<file path="src/rtl/serial_pkg.sv">
// Shared constants and tx state encoding for the 16-bit serial link.
package serial_pkg;

    localparam int DEF_BIT_CLOCKS = 8;
    localparam int DEF_DATA_BITS  = 16;
    localparam int FRAME_CLOCKS   = DEF_BIT_CLOCKS * (DEF_DATA_BITS + 2);

    typedef enum logic [1:0] {
        IDLE  = 2'd0,
        START = 2'd1,
        DATA  = 2'd2,
        STOP  = 2'd3
    } tx_state_e;

endpackage

</file>
<file path="src/rtl/serial_tx_fifo.sv">
// Synchronous input FIFO with fall-through read data; DEPTH must be a power of 2.
module serial_tx_fifo #(
    parameter int DEPTH = 4,
    parameter int WIDTH = 16
) (
    input  logic             Clock,
    input  logic             ResetN,
    input  logic             push,
    input  logic             pop,
    input  logic [WIDTH-1:0] din,
    output logic [WIDTH-1:0] dout,
    output logic             full,
    output logic             empty
);
    localparam int AW = $clog2(DEPTH);

    logic [WIDTH-1:0] mem_q [DEPTH];
    logic [AW-1:0]    wr_q, rd_q;
    logic [AW:0]      cnt_q;
    logic             do_push, do_pop;

    assign full    = (cnt_q == (AW+1)'(DEPTH));
    assign empty   = (cnt_q == '0);
    assign do_push = push && !full;
    assign do_pop  = pop && !empty;
    assign dout    = mem_q[rd_q];

    always_ff @(posedge Clock) begin
        if (do_push) mem_q[wr_q] <= din;
    end

    always_ff @(posedge Clock) begin
        if (!ResetN) begin
            wr_q  <= '0;
            rd_q  <= '0;
            cnt_q <= '0;
        end else begin
            if (do_push) wr_q <= wr_q + 1'b1;
            if (do_pop)  rd_q <= rd_q + 1'b1;
            // push and pop together leave the occupancy unchanged
            if (do_push && !do_pop)      cnt_q <= cnt_q + 1'b1;
            else if (do_pop && !do_push) cnt_q <= cnt_q - 1'b1;
        end
    end
endmodule

</file>
<file path="src/rtl/serial_transmit.sv">
// Frame transmitter: start bit, DATA_BITS LSB first, stop bit, BIT_CLOCKS clocks per bit.
// Define SERIAL_TX_FIFO_EN to buffer words in a FIFO_DEPTH-entry input FIFO.
module serial_transmit
    import serial_pkg::*;
#(
    parameter int BIT_CLOCKS = DEF_BIT_CLOCKS,
    parameter int DATA_BITS  = DEF_DATA_BITS
`ifdef SERIAL_TX_FIFO_EN
    ,
    parameter int FIFO_DEPTH = 4
`endif
) (
    input  logic                 Clock,
    input  logic                 ResetN,
    input  logic                 Load,
    input  logic [DATA_BITS-1:0] DataIn,
    output logic                 Ready,
    output logic                 Transmit,
    output logic                 Busy,
    output logic                 Done
);
    localparam int CW = $clog2(BIT_CLOCKS);
    localparam int IW = $clog2(DATA_BITS);

    tx_state_e            state_q;
    logic [CW-1:0]        cnt_q;
    logic [IW-1:0]        idx_q;
    logic [DATA_BITS-1:0] shift_q;
    logic                 tx_q, busy_q, done_q;

    logic                 pending, take, bit_end, last_bit;
    logic [DATA_BITS-1:0] next_word;

    assign bit_end  = (cnt_q == CW'(BIT_CLOCKS - 1));
    assign last_bit = (idx_q == IW'(DATA_BITS - 1));
    assign take     = pending && ((state_q == IDLE) || (state_q == STOP && bit_end));

`ifdef SERIAL_TX_FIFO_EN
    logic fifo_full, fifo_empty;

    serial_tx_fifo #(
        .DEPTH (FIFO_DEPTH),
        .WIDTH (DATA_BITS)
    ) u_fifo (
        .Clock  (Clock),
        .ResetN (ResetN),
        .push   (Load),
        .pop    (take),
        .din    (DataIn),
        .dout   (next_word),
        .full   (fifo_full),
        .empty  (fifo_empty)
    );

    assign Ready   = !fifo_full;
    assign pending = !fifo_empty;
`else
    // Ready is low outside IDLE, so a pending word can only start from IDLE
    assign Ready     = (state_q == IDLE);
    assign pending   = Load && Ready;
    assign next_word = DataIn;
`endif

    always_ff @(posedge Clock) begin
        if (!ResetN) begin
            state_q <= IDLE;
            cnt_q   <= '0;
            idx_q   <= '0;
            shift_q <= '0;
            tx_q    <= 1'b1;
            busy_q  <= 1'b0;
            done_q  <= 1'b0;
        end else begin
            // line outputs are registered from the current state, one clock behind it
            tx_q   <= (state_q == START) ? 1'b0 :
                      (state_q == DATA)  ? shift_q[0] : 1'b1;
            busy_q <= (state_q != IDLE);
            done_q <= (state_q == STOP) && bit_end;

            if (state_q == IDLE || bit_end) cnt_q <= '0;
            else                            cnt_q <= cnt_q + 1'b1;

            case (state_q)
                IDLE: begin
                    if (take) begin
                        shift_q <= next_word;
                        idx_q   <= '0;
                        state_q <= START;
                    end
                end
                START: begin
                    if (bit_end) state_q <= DATA;
                end
                DATA: begin
                    if (bit_end) begin
                        shift_q <= shift_q >> 1;
                        idx_q   <= idx_q + 1'b1;
                        if (last_bit) state_q <= STOP;
                    end
                end
                STOP: begin
                    if (bit_end) begin
                        if (take) begin
                            shift_q <= next_word;
                            idx_q   <= '0;
                            state_q <= START;
                        end else begin
                            state_q <= IDLE;
                        end
                    end
                end
                default: state_q <= IDLE;
            endcase
        end
    end

    assign Transmit = tx_q;
    assign Busy     = busy_q;
    assign Done     = done_q;
endmodule
</file>
<file path="config.mk">
export PLATFORM = ihp-sg13g2
export DESIGN_NAME = serial_transmit
export DESIGN_NICKNAME = d
export VERILOG_FILES = /design/src/rtl/serial_pkg.sv /design/src/rtl/serial_tx_fifo.sv /design/src/rtl/serial_transmit.sv
export SDC_FILE = /design/constraint.sdc
export NUM_CORES = 1
export LEC_CHECK = 0
export ABC_AREA = 1
export BUFFER_PORTS_ARGS = -buffer_cell sg13g2_buf_2
export CAP_MARGIN = 10
export CORE_MARGIN = 20
export CORE_UTILIZATION = 60
export DETAILED_ROUTE_END_ITERATION = 10
export PLACE_DENSITY = 0.86
export SLEW_MARGIN = 30
export SYNTH_ARGS = -nofsm -noshare
export SYNTH_HDL_FRONTEND = slang
export SYNTH_SLANG_ARGS = --single-unit
</file>
<file path="constraint.sdc">
create_clock -name Clock -period 2.2 [get_ports Clock]
set_clock_uncertainty 0.1 [all_clocks]
set_input_delay 0.33 -clock Clock [delete_from_list [all_inputs] [get_ports Clock]]
set_output_delay 0.33 -clock Clock [all_outputs]
set_load 0.05 [all_outputs]
</file>
==> impl_table.tex, run 1 <==
\begin{tabular}{lr}
\hline
Metric & Value \\
\hline
\multicolumn{2}{l}{\textbf{Clocking}} \\
CTS root buffer & sg13g2\_buf\_2 \\
Maximum buffer depth of the clock tree & 2 \\
Clock tree sinks & 28 \\
Number of gates given a new drive strength after cts & 0 \\
Number of buffers added by the clock tree synthesis step & 5 \\
Clock transition at the registers of the reported paths & around 0.07 ns \\
Max H-tree Level & 2 \\
Count of buffers added by post-CTS timing repair for setup & 0 \\
Count of hold buffers inserted by post-cts repair & 0 \\
Worst skew pair latency & approximately 0.2 ns \\
TritonCTS clock tree & done \\
\multicolumn{2}{l}{\textbf{Setup path}} \\
Endpoint type of the worst setup path & flop \\
Delay of the slowest cell on the worst path & between 0.2 and 0.25 ns \\
Worst EP required & between 2 and 2.5 ns \\
Critical path's top delay family & simple AND/OR/NAND/NOR gates \\
Number of buffer and inverter stages on the critical path & 2 \\
Critical-path cell with the highest stage delay & sg13g2\_dfrbpq\_1 \\
Max Fanout on Critical Path & 8 \\
Critical-path cell list & nand2\_1 > nor2\_1 > nand2\_2 > nand2\_2 > buf\_1 > buf\_1 > o21ai\_1 > a21oi\_1 \\
Critical Path Start Type & flop \\
Critical path arrival & about 1.3 ns \\
Type of the worst setup path & flop to flop \\
\multicolumn{2}{l}{\textbf{Placement}} \\
Number of cells in the design after placement & 206 \\
Count of buffers inserted at the top-level ports & 22 \\
Dpl hpwl & roughly 3.2 mm \\
Placer congestion estimate & between 0.4 and 0.5 \\
\multicolumn{2}{l}{\textbf{GRT}} \\
Overall fraction of global-route tracks in use & 0.0539 \\
Vias in the first global route & 1128 \\
Global-route wire length before repair & about 6.4 mm \\
Grt total ovfl & 0 \\
Largest net degree at the start of global routing & 9 \\
Number of antenna violations at the first check in global routing & 0 \\
\multicolumn{2}{l}{\textbf{Pwr}} \\
Cell Pwr Density & between 300 and 400 mW/mm\^{}2 \\
Overall power & 0.00109 W \\
IR drop worst, VDD & between 3 and 4 mV \\
Leakage & 72.9 nW \\
\multicolumn{2}{l}{\textbf{Timing}} \\
Hold Vio Cnt, Final & 0 \\
Fmax achieved & about 760 MHz \\
Unrepaired setup endpoints after global routing & false \\
Total negative slack & 0 ns \\
Number of slew-limit violations in the final report & 0 \\
Actual transition at the worst max-transition pin & around 0.18 ns \\
Max-fanout violation count & 0 \\
Final min period & 1.32 ns \\
Worst max-slew margin expressed relative to the limit & 0.928 \\
Number of setup violations in the final report & 0 \\
Ratio of final minimum period to clock period & 0.600 \\
Post-Route Hold Slack & between 0.15 and 0.2 ns \\
\multicolumn{2}{l}{\textbf{Route}} \\
Overall routed net length & between 4 and 5 mm \\
Post-DR wirelength/cell & about 19 um \\
Initial DRC Count & 55 \\
Vias after detailed routing & 1130 \\
Routed length on Metal4 & roughly 100 um \\
Wire length on Metal2 & 2.41 mm \\
Drt pass-1 iters & 4 \\
Routed via count divided by cell count & roughly 5.4 \\
Wire length on Metal3 & $\sim$1.6 mm \\
Antenna-violating nets left & 0 \\
\# DRC & 0 \\
\multicolumn{2}{l}{\textbf{Synthesis}} \\
Average cell area after synthesis & about 16 um\^{}2 \\
Gate count of the mapped netlist & about 160 \\
Fraction of the yosys area taken by sequential cells & 0.549 \\
Number of warnings issued by yosys & 1 \\
Area of the mapped netlist & 0.00250 mm\^{}2 \\
Register bit total from synthesis & 28 \\
Unique cell type count in the Yosys netlist & 18 \\
\multicolumn{2}{l}{\textbf{Cells and area}} \\
Share of layout cells above drive strength 1 & 0.156 \\
Final-layout fill cell count & 187 \\
End-of-flow core utilization & 0.746 \\
Cell Count, Final, Fillers Out & around 210 \\
Area growth from synthesis to final layout & 16.2\% \\
Net total in the final layout & between 200 and 250 \\
Number of antenna diodes & 0 \\
\multicolumn{2}{l}{\textbf{Floorplan}} \\
Vertical die dimension & 105 um \\
N\_taps & 0 \\
Number of placed I/O pins & 23 \\
Die Outline Area & about 0.011 mm\^{}2 \\
Number of placement rows & 16 \\
Initial core utilization & 0.642 \\
CORE AREA & about 0.0039 mm\^{}2 \\
Die Span X & $\sim$100 um \\
\multicolumn{2}{l}{\textbf{Worst hold path}} \\
Worst min-delay path category & flop to flop \\
\multicolumn{2}{l}{\textbf{Run status}} \\
Run status & finished, final reports clean \\
\multicolumn{2}{l}{\textbf{Job}} \\
Number of max-cap violations & 0 \\
\hline
\end{tabular}
-- path summary, 6_finish.rpt --
kind / from / slack (ns) / depth (start not counted) / endpoint
worst max-delay path: cnt_q[0]$_SDFF_PP0_ / 0.88 / 8 / shift_q[10]$_SDFFE_PN0P_
worst min-delay path: cnt_q[0]$_SDFF_PP0_ / 0.18 / 1 / cnt_q[0]$_SDFF_PP0_
worst min register to register: cnt_q[0]$_SDFF_PP0_ / 0.18 / 1 / cnt_q[0]$_SDFF_PP0_
worst max register to register: cnt_q[0]$_SDFF_PP0_ / 0.88 / 8 / shift_q[10]$_SDFFE_PN0P_
-- cells by family after synthesis --
| logic type | share of synthesized area |
|---|---|
| buf+inv | 0.0698 |
| compound gates | 0.211 |
| simple gates | 0.166 |
| other cells | 0.00291 |
| flops | 0.549 |
-- cell usage after synthesis --
library cell     number  area, um^2
sg13g2_nor3_1         1        9.07
sg13g2_nand2_1       14         102
sg13g2_inv_2          2        14.5
sg13g2_nand2_2        3        32.7
sg13g2_dfrbpq_1      28        1370
sg13g2_inv_1          8        43.5
sg13g2_buf_8          3        70.8
sg13g2_tiehi          1        7.26
sg13g2_nor4_1         1        10.9
sg13g2_nor2_2         1        10.9
sg13g2_o21ai_1       20         181
sg13g2_buf_1          5        36.3
sg13g2_nor2_1         7        50.8
sg13g2_buf_2          1        9.07
sg13g2_nand3_1        4        36.3
sg13g2_a21oi_1       37         336
sg13g2_nor2b_1       18         163
sg13g2_a22oi_1        1        10.8
-- cell usage in the layout, fill, tap and decap left out, drive strengths merged --
cell,Yosys,layout
o21ai,20,20
nor3,1,1
nor2,8,8
a21oi,37,37
dfrbpq,28,28
nor4,1,1
nand2,17,17
inv,10,10
buf,9,38
tiehi,1,28
nor2b,18,18
a22oi,1,1
nand3,4,4
-- registers in the layout, summed over array words and instances, names as in the netlist --
name and count:
Done 1, idx_q 4, Transmit 1, shift_q 16, Busy 1, state_q 2
cnt_q 3
-- worst register-to-register path: stages, from the launching register on --
cell and delay, ns:
sg13g2_dfrbpq_1 0.21, sg13g2_nand2_1 0.09, sg13g2_nor2_1 0.14, sg13g2_nand2_2 0.11, sg13g2_nand2_2 0.08, sg13g2_buf_1 0.14, sg13g2_buf_1 0.18, sg13g2_o21ai_1 0.09
sg13g2_a21oi_1 0.07
-- area by class of cell --
type	instances	area, um^2	share of cell area
Clock buffer	5	45.4	0.0156
Inverter	10	58.1	0.0200
Multi-Input combinational cell	107	943	0.325
Sequential cell	28	1370	0.473
Tie cell	28	203	0.0700
Timing Repair Buffer	33	279	0.0963
-- stage by stage --
| step | worst slack (ns) | instance area, um^2 |
|---|---|---|
| 3_3_place_gp | 0.976 | 2860 |
| 6_report | 0.880 | 2900 |
| 2_1_floorplan | 1.03 | 2690 |
| 5_1_grt | 0.768 | 2900 |
| 4_1_cts | 0.885 | 2900 |
| 3_5_place_dp | 0.919 | 2860 |
-- layer usage --
layer | track usage | vias up | share of wire
Metal3 | 0.0777 | 29 | 0.38
Metal1 | - | 624 | -
Metal4 | 0 | 0 | 0.025
Metal5 | 0 | - | 0
Metal2 | 0.148 | 477 | 0.59
-- where the power goes --
group          switching, W  internal [W]
sequential        0.0000180      0.000752
combinational      0.000115     0.0000587
clock             0.0000959     0.0000458
Note: power is estimated with default switching activity, not from simulation.
==> inputs of run 2 (changes only) <==
--- a/config.mk
+++ b/config.mk
@@ -9,9 +9,9 @@
 export BUFFER_PORTS_ARGS = -buffer_cell sg13g2_buf_2
 export CAP_MARGIN = 10
 export CORE_MARGIN = 20
-export CORE_UTILIZATION = 60
+export CORE_UTILIZATION = 56
 export DETAILED_ROUTE_END_ITERATION = 10
-export PLACE_DENSITY = 0.86
+export PLACE_DENSITY = 0.81
 export SLEW_MARGIN = 30
 export SYNTH_ARGS = -nofsm -noshare
 export SYNTH_HDL_FRONTEND = slang
==> constraint.sdc (replaced) <==
create_clock -name Clock -period 1.3 [get_ports Clock]
set_clock_uncertainty 0.1 [all_clocks]
set_input_delay 0.195 -clock Clock [delete_from_list [all_inputs] [get_ports Clock]]
set_output_delay 0.195 -clock Clock [all_outputs]
set_load 0.05 [all_outputs]
==> run 2 against run 1 <==
Net effect: critical path depth decreased by 1; cell area increased by 1.1%; sequential power grew 69%; non-clock buffer count increased by 4; total power up 70%; via count increased by 1.2%; core utilization fell by 1.3 points; worst setup slack lost 0.75 ns; count of clock-buffer cells in the layout stayed put; fmax increased by 12%; highest routed layer unchanged.
==> impl_table.tex, run 2 (synthesis gave the netlist of run 1 again) <==
\begin{tabular}{lr}
\hline
Metric & Value \\
\hline
\multicolumn{2}{l}{\textbf{Clocking}} \\
Clock tree sinks & 28 (unchanged) \\
Number of buffers added by the clock tree synthesis step & 5 (unchanged) \\
Maximum buffer depth of the clock tree & 2 (unchanged) \\
CTS root buffer & sg13g2\_buf\_2 \\
Count of hold buffers inserted by post-cts repair & 0 (unchanged) \\
Worst skew pair latency & 0.20 ns (about the same) \\
Count of buffers added by post-CTS timing repair for setup & 0 (unchanged) \\
TritonCTS clock tree & done \\
Number of gates given a new drive strength after cts & 0 (unchanged) \\
Max H-tree Level & 2 (unchanged) \\
Clock transition at the registers of the reported paths & 0.08 ns (about the same) \\
\multicolumn{2}{l}{\textbf{Pwr}} \\
Logic pwr share & 0.164 (+0.004) \\
Int Pwr & 0.00146 W (+70\%) \\
Net switching fraction of the power & 0.209 (-0.00176) \\
Switching power total & 0.000385 W (+68\%) \\
Overall power & 0.00184 W (+70\%) \\
IR drop worst, VDD & 7.53 mV (+97\%) \\
Relative contribution of sequential cells to total power & 0.709 (about the same) \\
Cell Pwr Density & 628 mW/mm\^{}2 (+68\%) \\
Leakage & 80.6 nW (+11\%) \\
Clock share of power & 0.128 (-0.003) \\
\multicolumn{2}{l}{\textbf{Floorplan}} \\
CORE AREA & 0.00401 mm\^{}2 (+3.0\%) \\
Die Span X & 107 um (+2.2\%) \\
Initial core utilization & 0.623 (-0.0186) \\
N\_taps & 0 (unchanged) \\
Number of placed I/O pins & 23 (unchanged) \\
Number of placement rows & 16 (unchanged) \\
Vertical die dimension & 107 um (+2.2\%) \\
Die Outline Area & 0.0114 mm\^{}2 (+4.4\%) \\
\multicolumn{2}{l}{\textbf{GRT}} \\
Vias in the first global route & 1094 (-3.0\%) \\
Number of antenna violations at the first check in global routing & 0 (unchanged) \\
Global-route wire length before repair & 6.53 mm (+1.9\%) \\
Grt total ovfl & 0 (unchanged) \\
Global-route Metal4 utilization & 0 (unchanged) \\
Largest net degree at the start of global routing & 9 (unchanged) \\
Metal3 Resource Use GR & 0.0737 (-0.00395) \\
Overall fraction of global-route tracks in use & 0.0545 (+0.000613) \\
Routing usage on Metal2 & 0.155 (+0.00726) \\
Most utilized layer in the global route result & Metal2 \\
\multicolumn{2}{l}{\textbf{Setup path}} \\
Crit. path cell count & 7 (-1) \\
Worst flop-to-flop path startpoint & cnt\_q[0]\$\_SDFF\_PP0\_ \\
Worst-case reg-to-reg path depth & 7 (-1) \\
Critical-path cell list & nand2\_1 > nor2\_1 > nand2\_2 > nand2\_2 > buf\_1 > o21ai\_1 > a21oi\_1 \\
Delay of the slowest cell on the worst path & 0.21 ns (about the same) \\
Type of the worst setup path & flop to flop \\
Worst EP required & 1.28 ns (-0.91 ns) \\
Endpoint type of the worst setup path & flop \\
Critical-path cell with the highest stage delay & sg13g2\_dfrbpq\_1 \\
Capture point of the worst reg-to-reg path & shift\_q[10]\$\_SDFFE\_PN0P\_ \\
Max Fanout on Critical Path & 8 (unchanged) \\
Most numerous cell on the critical path & sg13g2\_nand2\_2 \\
Critical path's top delay family & simple AND/OR/NAND/NOR gates \\
Number of buffer and inverter stages on the critical path & 1 (-1) \\
Critical Path Start Type & flop \\
Startpoint of the most critical setup path & cnt\_q[0]\$\_SDFF\_PP0\_ \\
Critical path arrival & 1.15 ns (-0.16 ns) \\
Worst R2R Setup Slack & 0.13 ns (-0.75 ns) \\
\multicolumn{2}{l}{\textbf{Route}} \\
Routed via count divided by cell count & 5.32 (-0.64\%) \\
Drt pass-1 iters & 4 (unchanged) \\
Vias after detailed routing & 1144 (+1.2\%) \\
Antenna-violating nets left & 0 (unchanged) \\
Initial DRC Count & 80 (+45\%) \\
Overall routed net length & 4.08 mm (+0.12\%) \\
\# DRC & 0 (unchanged) \\
Post-DR wirelength/cell & 19.0 um (-1.7\%) \\
\multicolumn{2}{l}{\textbf{Cells and area}} \\
Most common cell after layout, fill and taps aside & sg13g2\_a21oi\_1 \\
Cell Count, Final, Fillers Out & 215 (+1.9\%) \\
Area growth from synthesis to final layout & 17.5\% \\
End-of-flow core utilization & 0.732 (-0.0135) \\
Biggest regs & shift\_q: 16 flops, idx\_q: 4 flops, cnt\_q: 3 flops \\
Number of antenna diodes & 0 (unchanged) \\
Share of layout cells above drive strength 1 & 0.163 (+0.00639) \\
Number of flip-flops under the largest register name & 16 (unchanged) \\
Register ranked first by flip-flop count & shift\_q \\
Most frequent cells in the layout & sg13g2\_a21oi\_1, sg13g2\_buf\_2, sg13g2\_dfrbpq\_1, sg13g2\_tiehi, sg13g2\_o21ai\_1 \\
Net total in the final layout & 236 (+1.7\%) \\
\multicolumn{2}{l}{\textbf{Timing}} \\
Fmax achieved & 851 MHz (+12\%) \\
Max-fanout violation count & 0 (unchanged) \\
Ratio of final minimum period to clock period & 0.904 (+0.304) \\
Number of slew-limit violations in the final report & 0 (unchanged) \\
Final min period & 1.17 ns (-0.145 ns) \\
Number of setup violations in the final report & 0 (unchanged) \\
Hold Vio Cnt, Final & 0 (unchanged) \\
Total negative slack & 0 ns (unchanged) \\
Actual transition at the worst max-transition pin & 0.159 ns (-0.0210 ns) \\
Worst max-slew margin expressed relative to the limit & 0.937 (+0.00836) \\
Unrepaired setup endpoints after global routing & false \\
\multicolumn{2}{l}{\textbf{Worst hold path}} \\
Launch instance of the worst min-delay path & ResetN \\
Worst min-delay path category & input pin to flop \\
Sink of the worst hold path & shift\_q[14]\$\_SDFFE\_PN0P\_ \\
Instance count along the most critical hold path & 3 (+2) \\
\multicolumn{2}{l}{\textbf{Placement}} \\
Count of buffers inserted at the top-level ports & 22 (unchanged) \\
Placer congestion estimate & 0.488 (+0.49\%) \\
Dpl hpwl & 3.28 mm (+3.4\%) \\
Number of cells in the design after placement & 210 (+1.9\%) \\
\multicolumn{2}{l}{\textbf{Run status}} \\
Run status & finished, final reports clean \\
\multicolumn{2}{l}{\textbf{Job}} \\
Number of max-cap violations & 0 (unchanged) \\
\hline
\end{tabular}
-- run 2: cell count changes in the layout (fill, tap and decap cells not counted) --
cell and delta:
sg13g2_buf_1 +2, sg13g2_buf_2 +2
-- run 2: worst reg2reg max path, stage by stage (launching register included) --
cell and delay (ns):
sg13g2_dfrbpq_1 0.21, sg13g2_nand2_1 0.09, sg13g2_nor2_1 0.13, sg13g2_nand2_2 0.11, sg13g2_nand2_2 0.09, sg13g2_buf_1 0.17
sg13g2_o21ai_1 0.09, sg13g2_a21oi_1 0.07
-- run 2: routing by layer --
layer / wire length (um) / vias up
Metal5: 0 / -
Metal3: 1570 / 23
Metal2: 2370 / 487
Metal1: - / 634
Metal4: 128 / 0
-- run 2: worst max path at each step --
| stage | end | slack (ns) |
|---|---|---|
| after floorplan | idx_q[3]$_SDFFE_PN0P_ | 0.13 |
| after global placement | shift_q[12]$_SDFFE_PN0P_ | 0.19 |
| after detailed placement | shift_q[1]$_SDFFE_PN0P_ | 0.10 |
| after CTS | shift_q[1]$_SDFFE_PN0P_ | 0.09 |
| after global routing | shift_q[12]$_SDFFE_PN0P_ | 0.03 |
| final | shift_q[10]$_SDFFE_PN0P_ | 0.13 |
-- run 2: area by class of cell --
| class | count | area, um^2 |
|---|---|---|
| multi-input cells | 107 | 943 |
| clock buffers | 5 | 45.4 |
| repair buffers | 37 | 312 |
| tie cells | 28 | 203 |
| fillers | 193 | 1070 |
| flip-flops and latches | 28 | 1370 |
| inverters | 10 | 58.1 |
-- run 2: power groups by stage --
stage / Combinational [W] / Clock (W) / Sequential [W]
global route: 0.000338 / 0.000283 / 0.00131
global placement: 0.000282 / 0 / 0.00132
detailed placement: 0.000296 / 0 / 0.00133
CTS: 0.000298 / 0.000249 / 0.00130
floorplan: 0.000223 / 0 / 0.00133
finish: 0.000302 / 0.000235 / 0.00130
-- run 2: per-stage QoR --
stage / area (um^2) / setup WS [ns] / hold slack, ns
after CTS: 2930 / 0.0885 / 0.0592
after floorplan: 2690 / 0.132 / 0.146
after global placement: 2880 / 0.193 / 0.155
final: 2930 / 0.125 / 0.0785
after global routing: 2930 / 0.0278 / 0.0519
after detailed placement: 2880 / 0.100 / 0.170
==> inputs of run 3 (changes only) <==
--- a/config.mk
+++ b/config.mk
@@ -12,6 +12,7 @@
 export CORE_UTILIZATION = 56
 export DETAILED_ROUTE_END_ITERATION = 10
 export PLACE_DENSITY = 0.81
+export REMOVE_ABC_BUFFERS = 1
 export SLEW_MARGIN = 30
 export SYNTH_ARGS = -nofsm -noshare
 export SYNTH_HDL_FRONTEND = slang
==> run 3 against run 2 <==
Net effect: cell count decreased by 0.47%; register-to-register slack about the same; fmax increased by 0.25%; first-iteration DRC count decreased by 11%; clock power increased by 5%; cell area about the same; worst setup slack improved by 0.0029 ns; total power increased by 0.24%; critical path type unchanged; critical endpoint is now shift_q[13]$_SDFFE_PN0P_; highest routed layer is now Metal5.
==> impl_table.tex, run 3 (synthesis gave the netlist of run 1 again) <==
\begin{tabular}{lr}
\hline
Metric & Value \\
\hline
\multicolumn{2}{l}{\textbf{Run status}} \\
Run status & finished, final reports clean \\
\multicolumn{2}{l}{\textbf{Clocking}} \\
Clock tree sinks & 28 (unchanged) \\
Worst skew pair latency & 0.21 ns (about the same) \\
Max H-tree Level & 2 (unchanged) \\
Count of hold buffers inserted by post-cts repair & 0 (unchanged) \\
TritonCTS clock tree & done \\
Clock transition at the registers of the reported paths & 0.07 ns (about the same) \\
Number of buffers added by the clock tree synthesis step & 5 (unchanged) \\
CTS root buffer & sg13g2\_buf\_2 \\
Maximum buffer depth of the clock tree & 2 (unchanged) \\
\multicolumn{2}{l}{\textbf{Route}} \\
\# DRC & 0 (unchanged) \\
Wire length on Metal3 & 1.69 mm (+7.4\%) \\
Routed via count divided by cell count & 5.35 (+0.47\%) \\
Routed length on Metal4 & 90 um (-30\%) \\
Initial DRC Count & 71 (-11\%) \\
Drt pass-1 iters & 4 (unchanged) \\
Vias after detailed routing & 1144 (unchanged) \\
Antenna-violating nets left & 0 (unchanged) \\
Overall routed net length & 3.99 mm (-2.0\%) \\
Post-DR wirelength/cell & 18.7 um (-1.6\%) \\
Wire length on Metal2 & 2.20 mm (-7.4\%) \\
\multicolumn{2}{l}{\textbf{Cells and area}} \\
Register ranked first by flip-flop count & shift\_q \\
End-of-flow core utilization & 0.732 (about the same) \\
Area of all placed cells without fillers & 0.00293 mm\^{}2 (about the same) \\
Seq. cell area & 0.00137 mm\^{}2 (unchanged) \\
Number of flip-flops under the largest register name & 16 (unchanged) \\
Multi-input logic area & 947 um\^{}2 (+0.38\%) \\
Most common cell after layout, fill and taps aside & sg13g2\_a21oi\_1 \\
Most frequent cells in the layout & sg13g2\_a21oi\_1, sg13g2\_buf\_2, sg13g2\_dfrbpq\_1, sg13g2\_tiehi, sg13g2\_o21ai\_1 \\
Biggest regs & shift\_q: 16 flops, idx\_q: 4 flops, cnt\_q: 3 flops \\
Number of antenna diodes & 0 (unchanged) \\
Area growth from synthesis to final layout & 17.4\% (about the same) \\
Net total in the final layout & 235 (-0.42\%) \\
Final-layout fill cell count & 201 (+4.1\%) \\
Share of layout cells above drive strength 1 & 0.173 (+0.0101) \\
\multicolumn{2}{l}{\textbf{Job}} \\
Number of max-cap violations & 0 (unchanged) \\
\multicolumn{2}{l}{\textbf{Timing}} \\
Number of slew-limit violations in the final report & 0 (unchanged) \\
Hold Vio Cnt, Final & 0 (unchanged) \\
Actual transition at the worst max-transition pin & 0.157 ns (-0.00174 ns) \\
Ratio of final minimum period to clock period & 0.901 (-0.00223) \\
Unrepaired setup endpoints after global routing & false \\
Max-fanout violation count & 0 (unchanged) \\
Number of setup violations in the final report & 0 (unchanged) \\
Worst max-slew margin expressed relative to the limit & 0.937 (about the same) \\
Final min period & 1.17 ns (-0.00290 ns) \\
Fmax achieved & 853 MHz (+0.25\%) \\
\multicolumn{2}{l}{\textbf{GRT}} \\
Grt total ovfl & 0 (unchanged) \\
Global-route wire length before repair & 6.56 mm (+0.44\%) \\
Overall fraction of global-route tracks in use & 0.0536 (-0.000939) \\
Number of antenna violations at the first check in global routing & 0 (unchanged) \\
Largest net degree at the start of global routing & 9 (unchanged) \\
Vias in the first global route & 1143 (+4.5\%) \\
\multicolumn{2}{l}{\textbf{Setup path}} \\
Critical path arrival & 1.14 ns (about the same) \\
Max Fanout on Critical Path & 8 (unchanged) \\
Critical path's top delay family & buffers and inverters \\
Worst EP required & 1.27 ns (about the same) \\
Number of buffer and inverter stages on the critical path & 3 (+2) \\
Type of the worst setup path & flop to flop \\
Delay of the slowest cell on the worst path & 0.21 ns (about the same) \\
Critical Path Start Type & flop \\
Most numerous cell on the critical path & sg13g2\_nand2\_2 \\
Endpoint type of the worst setup path & flop \\
Critical-path cell list & inv\_2 > nand2\_1 > inv\_1 > nand2\_2 > nand2\_2 > buf\_1 > o21ai\_1 > a21oi\_1 \\
Critical-path cell with the highest stage delay & sg13g2\_dfrbpq\_1 \\
\multicolumn{2}{l}{\textbf{Worst hold path}} \\
Worst min-delay path category & input pin to flop \\
\multicolumn{2}{l}{\textbf{Floorplan}} \\
Initial core utilization & 0.623 (unchanged) \\
Vertical die dimension & 107 um (unchanged) \\
Die Span X & 107 um (unchanged) \\
CORE AREA & 0.00401 mm\^{}2 (unchanged) \\
Number of placement rows & 16 (unchanged) \\
N\_taps & 0 (unchanged) \\
Die Outline Area & 0.0114 mm\^{}2 (unchanged) \\
Number of placed I/O pins & 23 (unchanged) \\
\multicolumn{2}{l}{\textbf{Pwr}} \\
IR drop worst, VDD & 4.84 mV (-36\%) \\
Cell Pwr Density & 630 mW/mm\^{}2 (+0.31\%) \\
Leakage & 77.5 nW (-3.9\%) \\
\multicolumn{2}{l}{\textbf{Placement}} \\
Dpl hpwl & 3.25 mm (-1.1\%) \\
Placer congestion estimate & 0.494 (+1.2\%) \\
Instance area after placement & 0.00288 mm\^{}2 (-0.25\%) \\
Count of buffers inserted at the top-level ports & 22 (unchanged) \\
\hline
\end{tabular}
## run 3: repair_timing
item / 4_1_cts / 5_1_grt
setup endpoints to repair: 0 / 15
setup buffers: 0 / 0
gates resized for setup: 0 / 4
## run 3: per-layer routing
layer | up-vias | track usage | part of all wire
Metal4 | 4 | 0.000435 | 0.023
Metal5 | - | 0 | 0.0035
Metal3 | 28 | 0.0796 | 0.42
Metal1 | 631 | - | -
Metal2 | 481 | 0.142 | 0.55
## run 3: worst paths after layout
| check | start | to | slack, ns | cells past startpoint |
|---|---|---|---|---|
| hold reg to reg | cnt_q[0]$_SDFF_PP0_ | cnt_q[0]$_SDFF_PP0_ | 0.19 | 1 |
| hold / removal | DataIn[15] | shift_q[15]$_SDFFE_PN0P_ | 0.08 | 3 |
| setup reg to reg | state_q[0]$_SDFFE_PN0P_ | shift_q[13]$_SDFFE_PN0P_ | 0.13 | 8 |
| setup / recovery | state_q[0]$_SDFFE_PN0P_ | shift_q[13]$_SDFFE_PN0P_ | 0.13 | 8 |
## run 3: layout make-up
type                       count  area share
clock buffer                   5      0.0155
multi-input combinational    107       0.323
inverter                      10      0.0198
tie                           28      0.0693
timing repair buffer          36       0.105
sequential                    28       0.468
## run 3: worst min-delay path, delay by kind of cell
kind / cells / cell delay [ns]
compound gates: 1 / 0.06
buf+inv: 1 / 0.06
simple gates: 1 / 0.04
## run 3: metrics by stage
stage          std cells  setup slack [ns]  TNS [ns]  hold slack, ns  total power, W
3_3_place_gp         209             0.186         0           0.156         0.00160
6_report             214             0.128         0          0.0819         0.00185
3_5_place_dp         209             0.116         0           0.164         0.00162
4_1_cts              214            0.0874         0          0.0773         0.00185
5_1_grt              214            0.0212         0          0.0647         0.00193
2_1_floorplan        173           -0.0691    -0.696           0.146         0.00151
## run 3: where the power goes
part	internal [W]	total, W	switching [W]
combinational	0.000106	0.000297	0.000191
clock	0.0000777	0.000246	0.000168
sequential	0.00127	0.00130	0.0000316
